===== src/rtl/uart_fifo_ctrl.sv =====
// Memory-mapped UART with TX/RX FIFOs, programmable baud divisor, optional parity
// and maskable level interrupt, on a 16-bit zero-wait-state peripheral bus.
module uart_fifo_ctrl #(
  parameter int unsigned DATA_BITS       = 8,
  parameter int unsigned FIFO_DEPTH      = 16,
  parameter int unsigned DEFAULT_DIVISOR = 434,
  parameter int unsigned PARITY          = 0
) (
  input  logic        clk_clk,
  input  logic        reset_reset_n,
  input  logic        uart_rxd,
  output logic        uart_txd,
  input  logic [2:0]  wire_address,
  input  logic        wire_chipselect,
  input  logic        wire_read_n,
  input  logic        wire_write_n,
  input  logic [15:0] wire_writedata,
  output logic [15:0] wire_readdata,
  output logic        int_irq
);

  localparam int unsigned AW        = $clog2(FIFO_DEPTH);
  localparam logic [3:0]  LastBit   = 4'(DATA_BITS - 1);
  localparam bit          HasParity = (PARITY != 0);
  localparam logic [15:0] DefDiv    = 16'(DEFAULT_DIVISOR);

  typedef enum logic [2:0] {StIdle, StStart, StData, StParity, StStop} state_e;

  function automatic logic par_bit(input logic [DATA_BITS-1:0] d);
    return (PARITY == 2) ? ~(^d) : ^d;
  endfunction

  logic bus_rd, bus_wr;
  assign bus_rd = wire_chipselect & ~wire_read_n;
  assign bus_wr = wire_chipselect & ~wire_write_n;

  // TX FIFO
  logic [DATA_BITS-1:0] tx_mem [FIFO_DEPTH];
  logic [AW:0]          tx_wptr_q, tx_rptr_q;
  logic                 tx_empty, tx_full, tx_push, tx_pop, tx_ovf_set;
  logic [DATA_BITS-1:0] tx_head;

  assign tx_empty   = (tx_wptr_q == tx_rptr_q);
  assign tx_full    = (tx_wptr_q[AW] != tx_rptr_q[AW]) &&
                      (tx_wptr_q[AW-1:0] == tx_rptr_q[AW-1:0]);
  assign tx_push    = bus_wr && (wire_address == 3'd1) && !tx_full;
  assign tx_ovf_set = bus_wr && (wire_address == 3'd1) && tx_full;
  assign tx_head    = tx_mem[tx_rptr_q[AW-1:0]];

  always_ff @(posedge clk_clk) begin
    if (tx_push) tx_mem[tx_wptr_q[AW-1:0]] <= wire_writedata[DATA_BITS-1:0];
  end

  always_ff @(posedge clk_clk or negedge reset_reset_n) begin
    if (!reset_reset_n) begin
      tx_wptr_q <= '0;
      tx_rptr_q <= '0;
    end else begin
      if (tx_push) tx_wptr_q <= tx_wptr_q + 1'b1;
      if (tx_pop)  tx_rptr_q <= tx_rptr_q + 1'b1;
    end
  end

  // RX FIFO
  logic [DATA_BITS-1:0] rx_mem [FIFO_DEPTH];
  logic [AW:0]          rx_wptr_q, rx_rptr_q;
  logic                 rx_empty, rx_full, rx_push, rx_pop;
  logic [DATA_BITS-1:0] rx_head, rx_shift_q;
  logic [7:0]           rx_count;

  assign rx_empty = (rx_wptr_q == rx_rptr_q);
  assign rx_full  = (rx_wptr_q[AW] != rx_rptr_q[AW]) &&
                    (rx_wptr_q[AW-1:0] == rx_rptr_q[AW-1:0]);
  assign rx_pop   = bus_rd && (wire_address == 3'd0) && !rx_empty;
  assign rx_head  = rx_mem[rx_rptr_q[AW-1:0]];
  assign rx_count = 8'(rx_wptr_q - rx_rptr_q);

  always_ff @(posedge clk_clk) begin
    if (rx_push) rx_mem[rx_wptr_q[AW-1:0]] <= rx_shift_q;
  end

  always_ff @(posedge clk_clk or negedge reset_reset_n) begin
    if (!reset_reset_n) begin
      rx_wptr_q <= '0;
      rx_rptr_q <= '0;
    end else begin
      if (rx_push) rx_wptr_q <= rx_wptr_q + 1'b1;
      if (rx_pop)  rx_rptr_q <= rx_rptr_q + 1'b1;
    end
  end

  // TX shifter
  state_e               tx_state_q;
  logic [15:0]          tx_cnt_q, tx_div_q;
  logic [DATA_BITS-1:0] tx_shift_q;
  logic [3:0]           tx_bit_q;
  logic                 tx_par_q, txd_q, tx_bit_end, tx_idle;

  assign tx_bit_end = (tx_cnt_q == tx_div_q - 16'd1);
  assign tx_idle    = tx_empty && (tx_state_q == StIdle);
  // Popping at the end of STOP chains frames with no idle bit in between.
  assign tx_pop     = !tx_empty && ((tx_state_q == StIdle) ||
                                    ((tx_state_q == StStop) && tx_bit_end));

  logic [15:0] div_q;

  always_ff @(posedge clk_clk or negedge reset_reset_n) begin
    if (!reset_reset_n) begin
      tx_state_q <= StIdle;
      tx_cnt_q   <= '0;
      tx_div_q   <= DefDiv;
      tx_shift_q <= '0;
      tx_bit_q   <= '0;
      tx_par_q   <= 1'b0;
      txd_q      <= 1'b1;
    end else if (tx_pop) begin
      tx_state_q <= StStart;
      tx_cnt_q   <= '0;
      tx_div_q   <= div_q;
      tx_shift_q <= tx_head;
      tx_par_q   <= par_bit(tx_head);
      tx_bit_q   <= '0;
      txd_q      <= 1'b0;
    end else if (tx_state_q != StIdle) begin
      if (!tx_bit_end) begin
        tx_cnt_q <= tx_cnt_q + 16'd1;
      end else begin
        tx_cnt_q <= '0;
        case (tx_state_q)
          StStart: begin
            tx_state_q <= StData;
            txd_q      <= tx_shift_q[0];
            tx_shift_q <= tx_shift_q >> 1;
          end
          StData: begin
            if (tx_bit_q == LastBit) begin
              tx_state_q <= HasParity ? StParity : StStop;
              txd_q      <= HasParity ? tx_par_q : 1'b1;
            end else begin
              tx_bit_q   <= tx_bit_q + 4'd1;
              txd_q      <= tx_shift_q[0];
              tx_shift_q <= tx_shift_q >> 1;
            end
          end
          StParity: begin
            tx_state_q <= StStop;
            txd_q      <= 1'b1;
          end
          default: begin
            tx_state_q <= StIdle;
            txd_q      <= 1'b1;
          end
        endcase
      end
    end
  end

  // RX receiver
  state_e      rx_state_q;
  logic [15:0] rx_cnt_q, rx_div_q;
  logic [3:0]  rx_bit_q;
  logic        rx_meta_q, rx_sync_q, rx_prev_q, rx_par_q;
  logic        rx_bit_end, rx_half_end, rx_stop_done;
  logic        rx_ferr_set, rx_ovr_set, rx_perr_set;

  assign rx_bit_end   = (rx_cnt_q == rx_div_q - 16'd1);
  assign rx_half_end  = (rx_cnt_q == (rx_div_q >> 1) - 16'd1);
  assign rx_stop_done = (rx_state_q == StStop) && rx_bit_end;
  assign rx_push      = rx_stop_done && rx_sync_q && !rx_full;
  assign rx_ferr_set  = rx_stop_done && !rx_sync_q;
  assign rx_ovr_set   = rx_stop_done && rx_sync_q && rx_full;
  assign rx_perr_set  = HasParity && rx_stop_done && rx_sync_q &&
                        (rx_par_q != par_bit(rx_shift_q));

  always_ff @(posedge clk_clk or negedge reset_reset_n) begin
    if (!reset_reset_n) begin
      rx_meta_q  <= 1'b1;
      rx_sync_q  <= 1'b1;
      rx_prev_q  <= 1'b1;
      rx_state_q <= StIdle;
      rx_cnt_q   <= '0;
      rx_div_q   <= DefDiv;
      rx_bit_q   <= '0;
      rx_shift_q <= '0;
      rx_par_q   <= 1'b0;
    end else begin
      rx_meta_q <= uart_rxd;
      rx_sync_q <= rx_meta_q;
      rx_prev_q <= rx_sync_q;
      case (rx_state_q)
        StIdle: begin
          if (rx_prev_q && !rx_sync_q) begin
            rx_state_q <= StStart;
            rx_cnt_q   <= '0;
            rx_div_q   <= div_q;
          end
        end
        StStart: begin
          if (!rx_half_end) begin
            rx_cnt_q <= rx_cnt_q + 16'd1;
          end else begin
            rx_cnt_q   <= '0;
            rx_bit_q   <= '0;
            rx_state_q <= rx_sync_q ? StIdle : StData;
          end
        end
        default: begin
          if (!rx_bit_end) begin
            rx_cnt_q <= rx_cnt_q + 16'd1;
          end else begin
            rx_cnt_q <= '0;
            case (rx_state_q)
              StData: begin
                rx_shift_q <= {rx_sync_q, rx_shift_q[DATA_BITS-1:1]};
                if (rx_bit_q == LastBit) rx_state_q <= HasParity ? StParity : StStop;
                else                     rx_bit_q   <= rx_bit_q + 4'd1;
              end
              StParity: begin
                rx_par_q   <= rx_sync_q;
                rx_state_q <= StStop;
              end
              default: rx_state_q <= StIdle;
            endcase
          end
        end
      endcase
    end
  end

  // Control/status registers and interrupt
  logic [2:0] ctrl_q;
  logic       ovr_q, ferr_q, perr_q, txovf_q, irq_q, w1c;

  assign w1c = bus_wr && (wire_address == 3'd2);

  always_ff @(posedge clk_clk or negedge reset_reset_n) begin
    if (!reset_reset_n) begin
      ctrl_q  <= '0;
      div_q   <= DefDiv;
      ovr_q   <= 1'b0;
      ferr_q  <= 1'b0;
      perr_q  <= 1'b0;
      txovf_q <= 1'b0;
      irq_q   <= 1'b0;
    end else begin
      if (bus_wr && (wire_address == 3'd3)) ctrl_q <= wire_writedata[2:0];
      if (bus_wr && (wire_address == 3'd4)) begin
        div_q <= (wire_writedata < 16'd4) ? 16'd4 : wire_writedata;
      end
      // A new event in the same cycle as its clear wins.
      ovr_q   <= rx_ovr_set  | (ovr_q   & ~(w1c & wire_writedata[3]));
      ferr_q  <= rx_ferr_set | (ferr_q  & ~(w1c & wire_writedata[4]));
      perr_q  <= rx_perr_set | (perr_q  & ~(w1c & wire_writedata[5]));
      txovf_q <= tx_ovf_set  | (txovf_q & ~(w1c & wire_writedata[6]));
      irq_q   <= (ctrl_q[0] & ~rx_empty) | (ctrl_q[1] & tx_idle) |
                 (ctrl_q[2] & (ovr_q | ferr_q | perr_q | txovf_q));
    end
  end

  always_comb begin
    wire_readdata = '0;
    case (wire_address)
      3'd0:    if (!rx_empty) wire_readdata = 16'(rx_head);
      3'd2:    wire_readdata = {rx_count, 1'b0, txovf_q, perr_q, ferr_q, ovr_q,
                                tx_full, tx_idle, !rx_empty};
      3'd3:    wire_readdata = {13'd0, ctrl_q};
      3'd4:    wire_readdata = div_q;
      default: wire_readdata = '0;
    endcase
  end

  assign uart_txd = txd_q;
  assign int_irq  = irq_q;

endmodule


===== config.mk =====
export PLATFORM = asap7
export DESIGN_NAME = uart_fifo_ctrl
export DESIGN_NICKNAME = d
export VERILOG_FILES = /design/src/rtl/uart_fifo_ctrl.sv
export SDC_FILE = /design/constraint.sdc
export NUM_CORES = 1
export LEC_CHECK = 0
export BUFFER_PORTS_ARGS = -buffer_cell BUFx3_ASAP7_75t_R
export CORE_MARGIN = 1
export CORE_UTILIZATION = 59
export CORNER = TC
export CTS_CLUSTER_DIAMETER = 30
export CTS_CLUSTER_SIZE = 10
export DETAILED_ROUTE_END_ITERATION = 16
export GPL_ROUTABILITY_DRIVEN = 1
export HOLD_SLACK_MARGIN = 15.0
export PLACE_DENSITY = 0.78
export SLEW_MARGIN = 20
export SYNTH_ARGS = -nofsm -noshare
export SYNTH_HDL_FRONTEND = slang
export SYNTH_SLANG_ARGS = --single-unit

===== constraint.sdc =====
# times in ps, capacitances in fF
create_clock -name clk_clk -period 790 [get_ports clk_clk]
set_input_delay 39.5 -clock clk_clk [delete_from_list [all_inputs] [get_ports clk_clk]]
set_output_delay 39.5 -clock clk_clk [all_outputs]
set_load 1 [all_outputs]

==> results_dict.tcl, run 1 <==
set metrics [dict create \
    cap_violations 0 \
    numCtsBuffers 45 \
    clkSinkCount 398 \
    cts_setup_buffers 0 \
    area_growth_pct 7.392 \
    skew_ps 12.66 \
    dp_cells 2495 \
    topRoutingLayerUsed "M6" \
    critPathKind "reg -> reg" \
    num_io_pins 43 \
    yosys.area.top_type_share_pct 24.14 \
    period_share_pct 75.06 \
    drive_gt1_share_pct 33.31 \
    rows 84 \
    slew_viol_final 0 \
    htree_levels 2 \
    antenna_cells 0 \
    start_util_pct 59.70 \
    ys_ff_latch 398 \
    worst_pin_slew_ps 240.7 \
    wl_m4_um 754 \
    fin_util_pct 64.11 \
    ff_latch_area_um2 128.5 \
    cts-root-buf "BUFx8" \
    rsz0062_at_grt "no" \
    powerDensity_nw_per_um2 5569 \
    slew-limit-headroom_pct 24.79 \
    total_power_mw 1.850 \
    die_x_um 24.90 \
    drt-initial-drc-count 514 \
    viasPerCell 7.892 \
    peakVddDrop_uv 2478 \
    ys_seq_area_share_pct 41.54 \
    ctsHoldBuffers 72 \
    num_vias 20780 \
    design.core.area_um2 518.1 \
    final_cell_count_no_fill 2633 \
    fillerInstances 2550 \
    yosysWarnings 1 \
    syn_area_um2 309.3 \
    crit_fanout 17 \
    grt_overflow 0 \
    grt_max_degree 103 \
    hold-worst-slack_ps 21.73 \
    gp_congestion 0.5890 \
    finalHoldViolCount 0 \
    wl_per_cell_um 2.362 \
    port-buffer-count 42 \
    avgSynthCellArea_um2 0.1338 \
    drt-pass1-iter-count 4 \
    clk_pin_slew_ps 12 \
    p_leak_nw 310.6 \
    setup_viol 0 \
    hold_class "in -> reg" \
    drt-m2-wl_mm 2.293 \
    wl_mm 6.218 \
    post-synth-top-count-cell "NAND2x1" \
    cts_tree "built" \
    grtUsageTotal_pct 12.03 \
    arrival_ps 671 \
    yosysTopAreaCell "DFFHQNx1" \
    cts_resized 0 \
    endpoint_kind "flip-flop" \
    post_synth_num_cell_types 47 \
    tns_ps 0 \
    clk_latency_ps 102 \
    wl_m3_mm 3.039 \
    status "finished, final reports clean" \
    synthCells 2311 \
    drc 0 \
    multiInputGateArea_um2 156.8 \
    cp.required_ps 868 \
    post_synth_most_frequent_cells "380 x NAND2x1, 256 x DFFHQNx1, 255 x OA21x2" \
    synth_area_leaders "DFFHQNx1 24%, DFFASRHQNx1 17%, NAND2x1 11%, OA21x2 8.4%, OA211x2 4.7%" \
    hpwl_mm 4.032 \
    grt_pass1_wl_mm 9.675 \
    min_period_ps 593.0 \
    crit_path_start_kind "flip-flop" \
    final_nets 2478 \
    async_flop_share_pct 35.68 \
    ys.flop_type "DFFHQNx1" \
    grt_pass1_vias 18450 \
    fmax_ghz 1.686 \
    clockBufferDepth 3 \
    antenna_left 0 \
    dieArea_um2 619.8 \
    die_h_um 24.90 \
]
per-layer routing:
layer / global-route usage, % / vias up
M2: 29.43 / 11510
M6: 0 / 0
M4: 2.741 / 133
M3: 24.53 / 1288
M7: 0 / -
M5: 1.945 / 4
M1: - / 7845
logic make-up (layout without fill, tap and decap cells):
| group | Yosys count | in the layout | synth area share [%] |
|---|---|---|---|
| flops | 398 | 398 | 41.54 |
| xor+xnor | 101 | 101 | 5.242 |
| compound gates | 597 | 597 | 20.90 |
| simple gates | 830 | 830 | 24.31 |
| other cells | 1 | 142 | 0.01414 |
| buf+inv | 380 | 393 | 7.755 |
| fa+ha+maj | 4 | 4 | 0.2404 |
critical path, stage by stage (launching register included):
cell,delay [ps]
DFFASRHQNx1,95
AND4x2,67
AND4x2,42
XNOR2x2,35
OR4x1,38
OR4x1,64
OR4x1,75
OR3x1,94
NAND2x1,29
OA21x2,25
stage by stage:
stage	setup WS [ps]	area (um2)
3_5_place_dp	208.1	310.1
2_1_floorplan	301.1	315.5
3_3_place_gp	213.8	309.9
5_1_grt	185.3	332.1
6_report	197.0	332.1
4_1_cts	203.8	331.4
placed cells by master (no fill, tap or decap), drive strengths merged, types with 75 or more instances in the layout:
master	synthesis	final
BUF	178	188
OA21	255	255
NAND2	380	380
TIEHI	1	142
OR3	117	117
INV	202	203
OA211	124	124
AND2	88	88
AND3	75	75
AO21	86	86
DFFASRHQN	142	142
DFFHQN	256	256
path summary, 6_finish.rpt:
check	start	to	slack, ps	cells past startpoint
max in group asynchronous	reset_reset_n	rx_prev_q$_DFF_PN1_	626	6
hold reg to reg	rx_meta_q$_DFF_PN1_	rx_sync_q$_DFF_PN1_	47	1
min in group asynchronous	reset_reset_n	tx_bit_q[3]$_DFFE_PN0P_	32	6
hold / removal	wire_writedata[6]	txovf_q$_DFF_PN0_	22	6
setup reg to reg	rx_div_q[3]$_DFFE_PN0P_	rx_mem[15][5]$_DFFE_PP_	197	9
setup / recovery	rx_div_q[3]$_DFFE_PN0P_	rx_mem[15][5]$_DFFE_PP_	197	9
sequential cells by signal (all words and copies together), names as in the netlist, 3 cells and up:
name	count
ctrl_q	3
div_q	16
rx_bit_q	4
rx_cnt_q	16
rx_div_q	16
rx_mem	128
rx_rptr_q	5
rx_shift_q	8
rx_state_q	3
rx_wptr_q	5
tx_bit_q	4
tx_cnt_q	16
tx_div_q	16
tx_mem	128
tx_rptr_q	5
tx_shift_q	8
tx_state_q	3
tx_wptr_q	5
where the power goes:
group | total, mW | leakage (nW) | internal, mW | switching, mW
registers | 0.732 | 78.7 | 0.642 | 0.0904
clock network | 0.644 | 23.9 | 0.392 | 0.252
logic | 0.473 | 208 | 0.262 | 0.211
total | 1.85 | 311 | 1.30 | 0.553
final cells by class:
type	count	area share (%)
clock buffers	59	4.447
clock inverters	3	0.3775
inverters	202	2.660
multi-input cells	1532	47.20
flip-flops and latches	398	38.68
well taps	168	1.475
tie cells	142	1.870
repair buffers	129	3.288
(Power assumes the default switching activity.)
==> run 2: changes to the inputs <==
- ABC_AREA: unset -> 1
- clock period: 790 -> 566 ps (I/O delays scaled with it)
==> results_dict.tcl, run 2 <==
set metrics [dict create \
    period_share_pct 96.04 \
    num_io_pins 43 \
    skew_ps 13.25 \
    mostFrequentLayoutCells "327 x INVx1, 312 x AO21x1, 294 x NOR2x1" \
    ys.flop_type "DFFHQNx1" \
    cts_tree "built" \
    antenna_left 0 \
    htree_levels 2 \
    rows 87 \
    netSwitchingPower_uw 947.0 \
    post_synth_most_frequent_cells "330 x INVx1, 312 x AO21x1, 294 x NOR2x1" \
    post_synth_num_cell_types 40 \
    cts_setup_buffers 0 \
    die_h_um 25.83 \
    post-synth-top-count-cell "INVx1" \
    grt_pass1_vias 20480 \
    status "finished, final reports clean" \
    area_growth_pct 8.475 \
    async_flop_share_pct 35.68 \
    drc 0 \
    critPathKind "reg -> reg" \
    port-buffer-count 42 \
    yosysWarnings 1 \
    p_leak_nw 305.9 \
    wl_per_cell_um 2.419 \
    tns_ps 0 \
    ys_seq_area_share_pct 38.36 \
    clk_latency_ps 103 \
    combPwrFrac_pct 31.5 \
    drive_gt1_share_pct 17.50 \
    final_common_cell "INVx1" \
    internal_power_mw 1.870 \
    rsz0062_at_grt "no" \
    avgSynthCellArea_um2 0.1308 \
    ys_ff_latch 398 \
    powerDensity_nw_per_um2 7754 \
    grt_max_degree 57 \
    clk_pin_slew_ps 12 \
    clkPwrFrac_pct 32.0 \
    total_power_mw 2.817 \
    grt_overflow 0 \
    fillerInstances 2650 \
    viasPerCell 7.853 \
    peakVddDrop_uv 3689 \
    min_period_ps 543.6 \
    yosysTopAreaCell "DFFHQNx1" \
    crit_fanout 16 \
    slew_viol_final 0 \
    endpoint_kind "flip-flop" \
    final_nets 2780 \
    clkSinkCount 398 \
    num_vias 23080 \
    hold_class "in -> reg" \
    die_x_um 25.83 \
    hpwl_mm 4.664 \
    start_util_pct 60.01 \
    drt-pass1-iter-count 4 \
    wl_mm 7.108 \
    cts-root-buf "BUFx8" \
    clockBufferDepth 3 \
    crit_path_start_kind "flip-flop" \
    fmax_ghz 1.840 \
    yosys.area.top_type_share_pct 22.29 \
    design.core.area_um2 558.1 \
    switching_share_pct 33.61 \
    syn_area_um2 334.9 \
    arrival_ps 628 \
    antenna_cells 0 \
    grt_pass1_wl_mm 11.03 \
    finalHoldViolCount 0 \
    drt-initial-drc-count 558 \
    dieArea_um2 667.0 \
    gp_congestion 0.6034 \
    ff_latch_area_um2 128.5 \
    setup_viol 0 \
    numCtsBuffers 45 \
    synth_area_leaders "DFFHQNx1 22%, DFFASRHQNx1 16%, AO21x1 8.1%, NOR2x1 7.7%, OAI21x1 7.1%" \
    cap_violations 0 \
    multiInputGateArea_um2 177.6 \
    sequentialPowerShare_pct 36.5 \
    synthCells 2560 \
    slew-limit-headroom_pct 25.93 \
    worst_pin_slew_ps 237.0 \
    grtUsageTotal_pct 12.68 \
    cp.required_ps 650 \
]
-- run 2: cell types whose count changed in the layout (fill, tap and decap cells not counted), sizes merged, moves of 108 or more --
cell	previous run	this run
AO21	86	312
INV	203	332
NAND2	380	239
NAND3	6	136
NOR2	38	302
OA21	255	70
OA211	124	16
OAI21	33	203
-- run 2: logic make-up (layout without fill, tap and decap cells) --
group / count (synthesis) / in the layout / synth area share, %
compound gates: 744 / 744 / 23.69
xor+xnor: 88 / 88 / 4.214
fa+ha+maj: 3 / 3 / 0.1828
buf+inv: 509 / 573 / 8.610
flops: 398 / 398 / 38.36
other cells: 1 / 142 / 0.01306
simple gates: 817 / 817 / 24.93
-- run 2: metrics by stage --
step / utilization (%) / std cells / setup slack [ps] / hold slack (ps) / instance area (um2)
2_1_floorplan: - / 2701 / 125.6 / 1.632 / 341.1
3_3_place_gp: 60.94 / 2783 / 48.44 / 33.35 / 340.1
3_5_place_dp: 60.94 / 2783 / 41.88 / 33.46 / 340.1
4_1_cts: 65.05 / 2937 / 27.79 / 15.19 / 363.0
5_1_grt: 65.10 / 2939 / 8.326 / 15.40 / 363.3
6_report: 65.10 / 2939 / 22.41 / 20.20 / 363.3
-- run 2: timing repair --
action                     CTS  global route
hold buffers                94             0
hold endpoints to repair   214             0
setup endpoints to repair    0             0
-- run 2: per-layer routing --
layer / vias to the layer above / share of wire, % / global-route usage, % / wire, um
M1: 8582 / - / - / -
M2: 12680 / 36 / 31.58 / 2577
M3: 1669 / 48 / 25.48 / 3442
M4: 144 / 13 / 2.667 / 943
M5: 8 / 1.9 / 2.123 / 138
M6: 0 / 0.084 / 0 / 6
M7: - / 0 / 0 / 0
-- run 2: worst max-delay path, stage by stage, from the launching register on --
cell	delay [ps]
DFFASRHQNx1	85
NAND2x2	23
NOR2x1	50
XOR2x2	55
NAND2x1	12
NAND2x1	19
NOR2x1	18
NAND3x1	27
NOR3x1	32
NAND3x2	50
BUFx3	53
INVx2	27
NAND2x1	51
OAI21x1	18
-- run 2: layout make-up --
| type | count | share of cell area, % |
|---|---|---|
| multi-input combinational | 1652 | 48.88 |
| clock buffer | 57 | 4.025 |
| inverter | 332 | 4.017 |
| tap | 174 | 1.396 |
| tie | 142 | 1.709 |
| clock inverter | 3 | 0.3772 |
| sequential | 398 | 35.36 |
| timing repair buffer | 181 | 4.238 |
-- run 2: final timing paths --
| check | start | endpoint | slack [ps] | depth (start not counted) |
|---|---|---|---|---|
| max reg2reg | rx_div_q[3]$_DFFE_PN0P_ | rx_mem[7][2]$_DFFE_PP_ | 22 | 13 |
| max in group asynchronous | reset_reset_n | tx_div_q[7]$_DFFE_PN1P_ | 432 | 6 |
| min in group asynchronous | reset_reset_n | rx_rptr_q[3]$_DFFE_PN0P_ | 29 | 6 |
| max | rx_div_q[3]$_DFFE_PN0P_ | rx_mem[7][2]$_DFFE_PP_ | 22 | 13 |
| min | wire_writedata[7] | tx_mem[9][7]$_DFFE_PP_ | 20 | 4 |
| min reg2reg | div_q[1]$_DFFE_PN1P_ | div_q[1]$_DFFE_PN1P_ | 58 | 1 |
-- run 2: power groups by stage --
| stage | combinational, mW | sequential, mW | clock [mW] |
|---|---|---|---|
| after floorplan | 0.772 | 1.02 | 0 |
| after global placement | 0.849 | 1.04 | 0 |
| after detailed placement | 0.857 | 1.04 | 0 |
| after CTS | 0.880 | 1.03 | 0.902 |
| after global routing | 0.922 | 1.03 | 0.932 |
| final | 0.888 | 1.03 | 0.901 |
==> run 3: changes to the inputs <==
- SETUP_SLACK_MARGIN: unset -> 40.0
==> results_dict.tcl, run 3 (synthesis gave the netlist of run 2 again) <==
set metrics [dict create \
    clk_latency_ps 102 \
    grt_pass1_vias 20480 \
    peakVddDrop_uv 3695 \
    final_nets 2780 \
    tns_ps 0 \
    design.core.area_um2 558.1 \
    drive_gt1_share_pct 17.69 \
    status "finished, final reports clean" \
    period_share_pct 92.39 \
    setup_ws_ps 43.05 \
    antenna_cells 0 \
    crit_fanout 16 \
    cp.required_ps 650 \
    p_leak_nw 306.1 \
    crit_buf_inv 2 \
    startpoint "rx_div_q[8]$_DFFE_PN1P_" \
    ff_latch_area_um2 128.5 \
    rsz0062_at_grt "yes" \
    numCtsBuffers 45 \
    skew_ps 13.04 \
    cap_violations 0 \
    clockBufferDepth 3 \
    viasPerCell 7.862 \
    area_growth_pct 8.532 \
    port-buffer-count 42 \
    num_io_pins 43 \
    r2r-start "rx_div_q[8]$_DFFE_PN1P_" \
    place_area_um2 340.1 \
    wl_per_cell_um 2.420 \
    gp_congestion 0.6034 \
    cp_slowest_stage_delay_ps 81 \
    hold_start "wire_writedata[7]" \
    clk_pin_slew_ps 12 \
    num_vias 23110 \
    fmax_ghz 1.912 \
    endpoint_kind "flip-flop" \
    combPwrFrac_pct 31.6 \
    grt_max_degree 57 \
    start_util_pct 60.01 \
    cp_cell_sequence "NAND2x2 > NOR2x1 > NAND2x2 > NOR2x1 > NAND3x1 > AOI21x1 > NAND2x2 > NOR3x1 > NAND3x2 > BUFx3 > INVx2 > NAND2x1 > OAI21x1" \
    pre_cts_ws_ps 41.88 \
    cts_tree "built" \
    critPathKind "reg -> reg" \
    drt-initial-drc-count 569 \
    grt_pass1_wl_mm 11.03 \
    die_h_um 25.83 \
    drt-pass1-iter-count 4 \
    crit_path_start_kind "flip-flop" \
    drc 0 \
    setup_viol 0 \
    worst_pin_slew_ps 239.4 \
    cts_setup_buffers 0 \
    hold-worst-slack_ps 19.94 \
    clkSinkCount 398 \
    antenna_left 0 \
    fillerInstances 2648 \
    slew-limit-headroom_pct 25.19 \
    finalHoldViolCount 0 \
    netSwitchingPower_uw 949.5 \
    cts-root-buf "BUFx8" \
    dieArea_um2 667.0 \
    sequentialPowerShare_pct 36.5 \
    final_common_cell "INVx1" \
    min_period_ps 523.0 \
    wl_mm 7.113 \
    slowest_stage "DFFASRHQNx1" \
    clkPwrFrac_pct 31.9 \
    die_x_um 25.83 \
    arrival_ps 607 \
    grt_overflow 0 \
    slew_viol_final 0 \
    switching_share_pct 33.67 \
    mostFrequentLayoutCells "324 x INVx1, 312 x AO21x1, 292 x NOR2x1" \
    grtUsageTotal_pct 12.68 \
    critPathTopFamily "simple AND/OR/NAND/NOR gates" \
    final_cell_area_um2 363.5 \
    hpwl_mm 4.664 \
    rows 87 \
    multiInputGateArea_um2 177.7 \
    path_common_cell "NAND2x2" \
    powerDensity_nw_per_um2 7758 \
    htree_levels 2 \
    internal_power_mw 1.871 \
    hold_class "in -> reg" \
]
[run 3: cell types whose count changed in the layout (fill, tap and decap cells not counted)]
cell    delta
INVx1      -3
NOR2x1     -2
BUFx4f     +1
NOR2x2     +2
INVx2      +3
BUFx3      -1
[run 3: layout make-up]
type,count,share of cell area (%)
multi-input cells,1652,48.88
flip-flops and latches,398,35.34
repair buffers,181,4.243
inverters,332,4.027
clock buffers,57,4.023
tie cells,142,1.709
well taps,174,1.396
clock inverters,3,0.3770
[run 3: final timing paths]
check	cells after the start	to	slack [ps]
worst max register to register	13	rx_mem[7][6]$_DFFE_PP_	43
max in group asynchronous	6	rx_div_q[1]$_DFFE_PN1P_	435
worst min register to register	1	div_q[1]$_DFFE_PN1P_	58
worst min-delay path	4	tx_mem[9][7]$_DFFE_PP_	20
min in group asynchronous	6	rx_rptr_q[3]$_DFFE_PN0P_	30
worst max-delay path	13	rx_mem[7][6]$_DFFE_PP_	43
[run 3: power by group through the flow]
stage	Combinational [mW]	Sequential, mW	Clock [mW]
floorplan	0.772	1.02	0
global placement	0.849	1.04	0
detailed placement	0.857	1.04	0
CTS	0.882	1.03	0.902
global route	0.924	1.03	0.932
finish	0.892	1.03	0.901
[run 3: worst register-to-register path: stages, from the launching register on]
cell and delay (ps):
DFFASRHQNx1 81, NAND2x2 36, NOR2x1 37, NAND2x2 32, NOR2x1 25, NAND3x1 20, AOI21x1 22, NAND2x2 24
NOR3x1 27, NAND3x2 50, BUFx3 54, INVx2 29, NAND2x1 51, OAI21x1 19
[run 3: stage by stage]
stage                     util [%]  cells  power [mW]
after global routing         65.13   2939       2.890
final                        65.13   2939       2.820
after CTS                    65.06   2937       2.811
after floorplan                  -   2701       1.793
after global placement       60.94   2783       1.891
after detailed placement     60.94   2783       1.901
[run 3: routing by layer]
| metal | up-vias | track usage (%) | routed length (um) |
|---|---|---|---|
| M7 | - | 0 | 0 |
| M6 | 0 | 0 | 3 |
| M5 | 4 | 2.123 | 138 |
| M4 | 147 | 2.667 | 934 |
| M3 | 1639 | 25.50 | 3440 |
| M2 | 12730 | 31.57 | 2596 |
| M1 | 8582 | - | - |
[run 3: what timing repair did]
action | 4_1_cts | 5_1_grt
endpoints found under the setup margin | 17 | 19
endpoints found under the hold margin | 214 | 0
hold buffers | 94 | 0
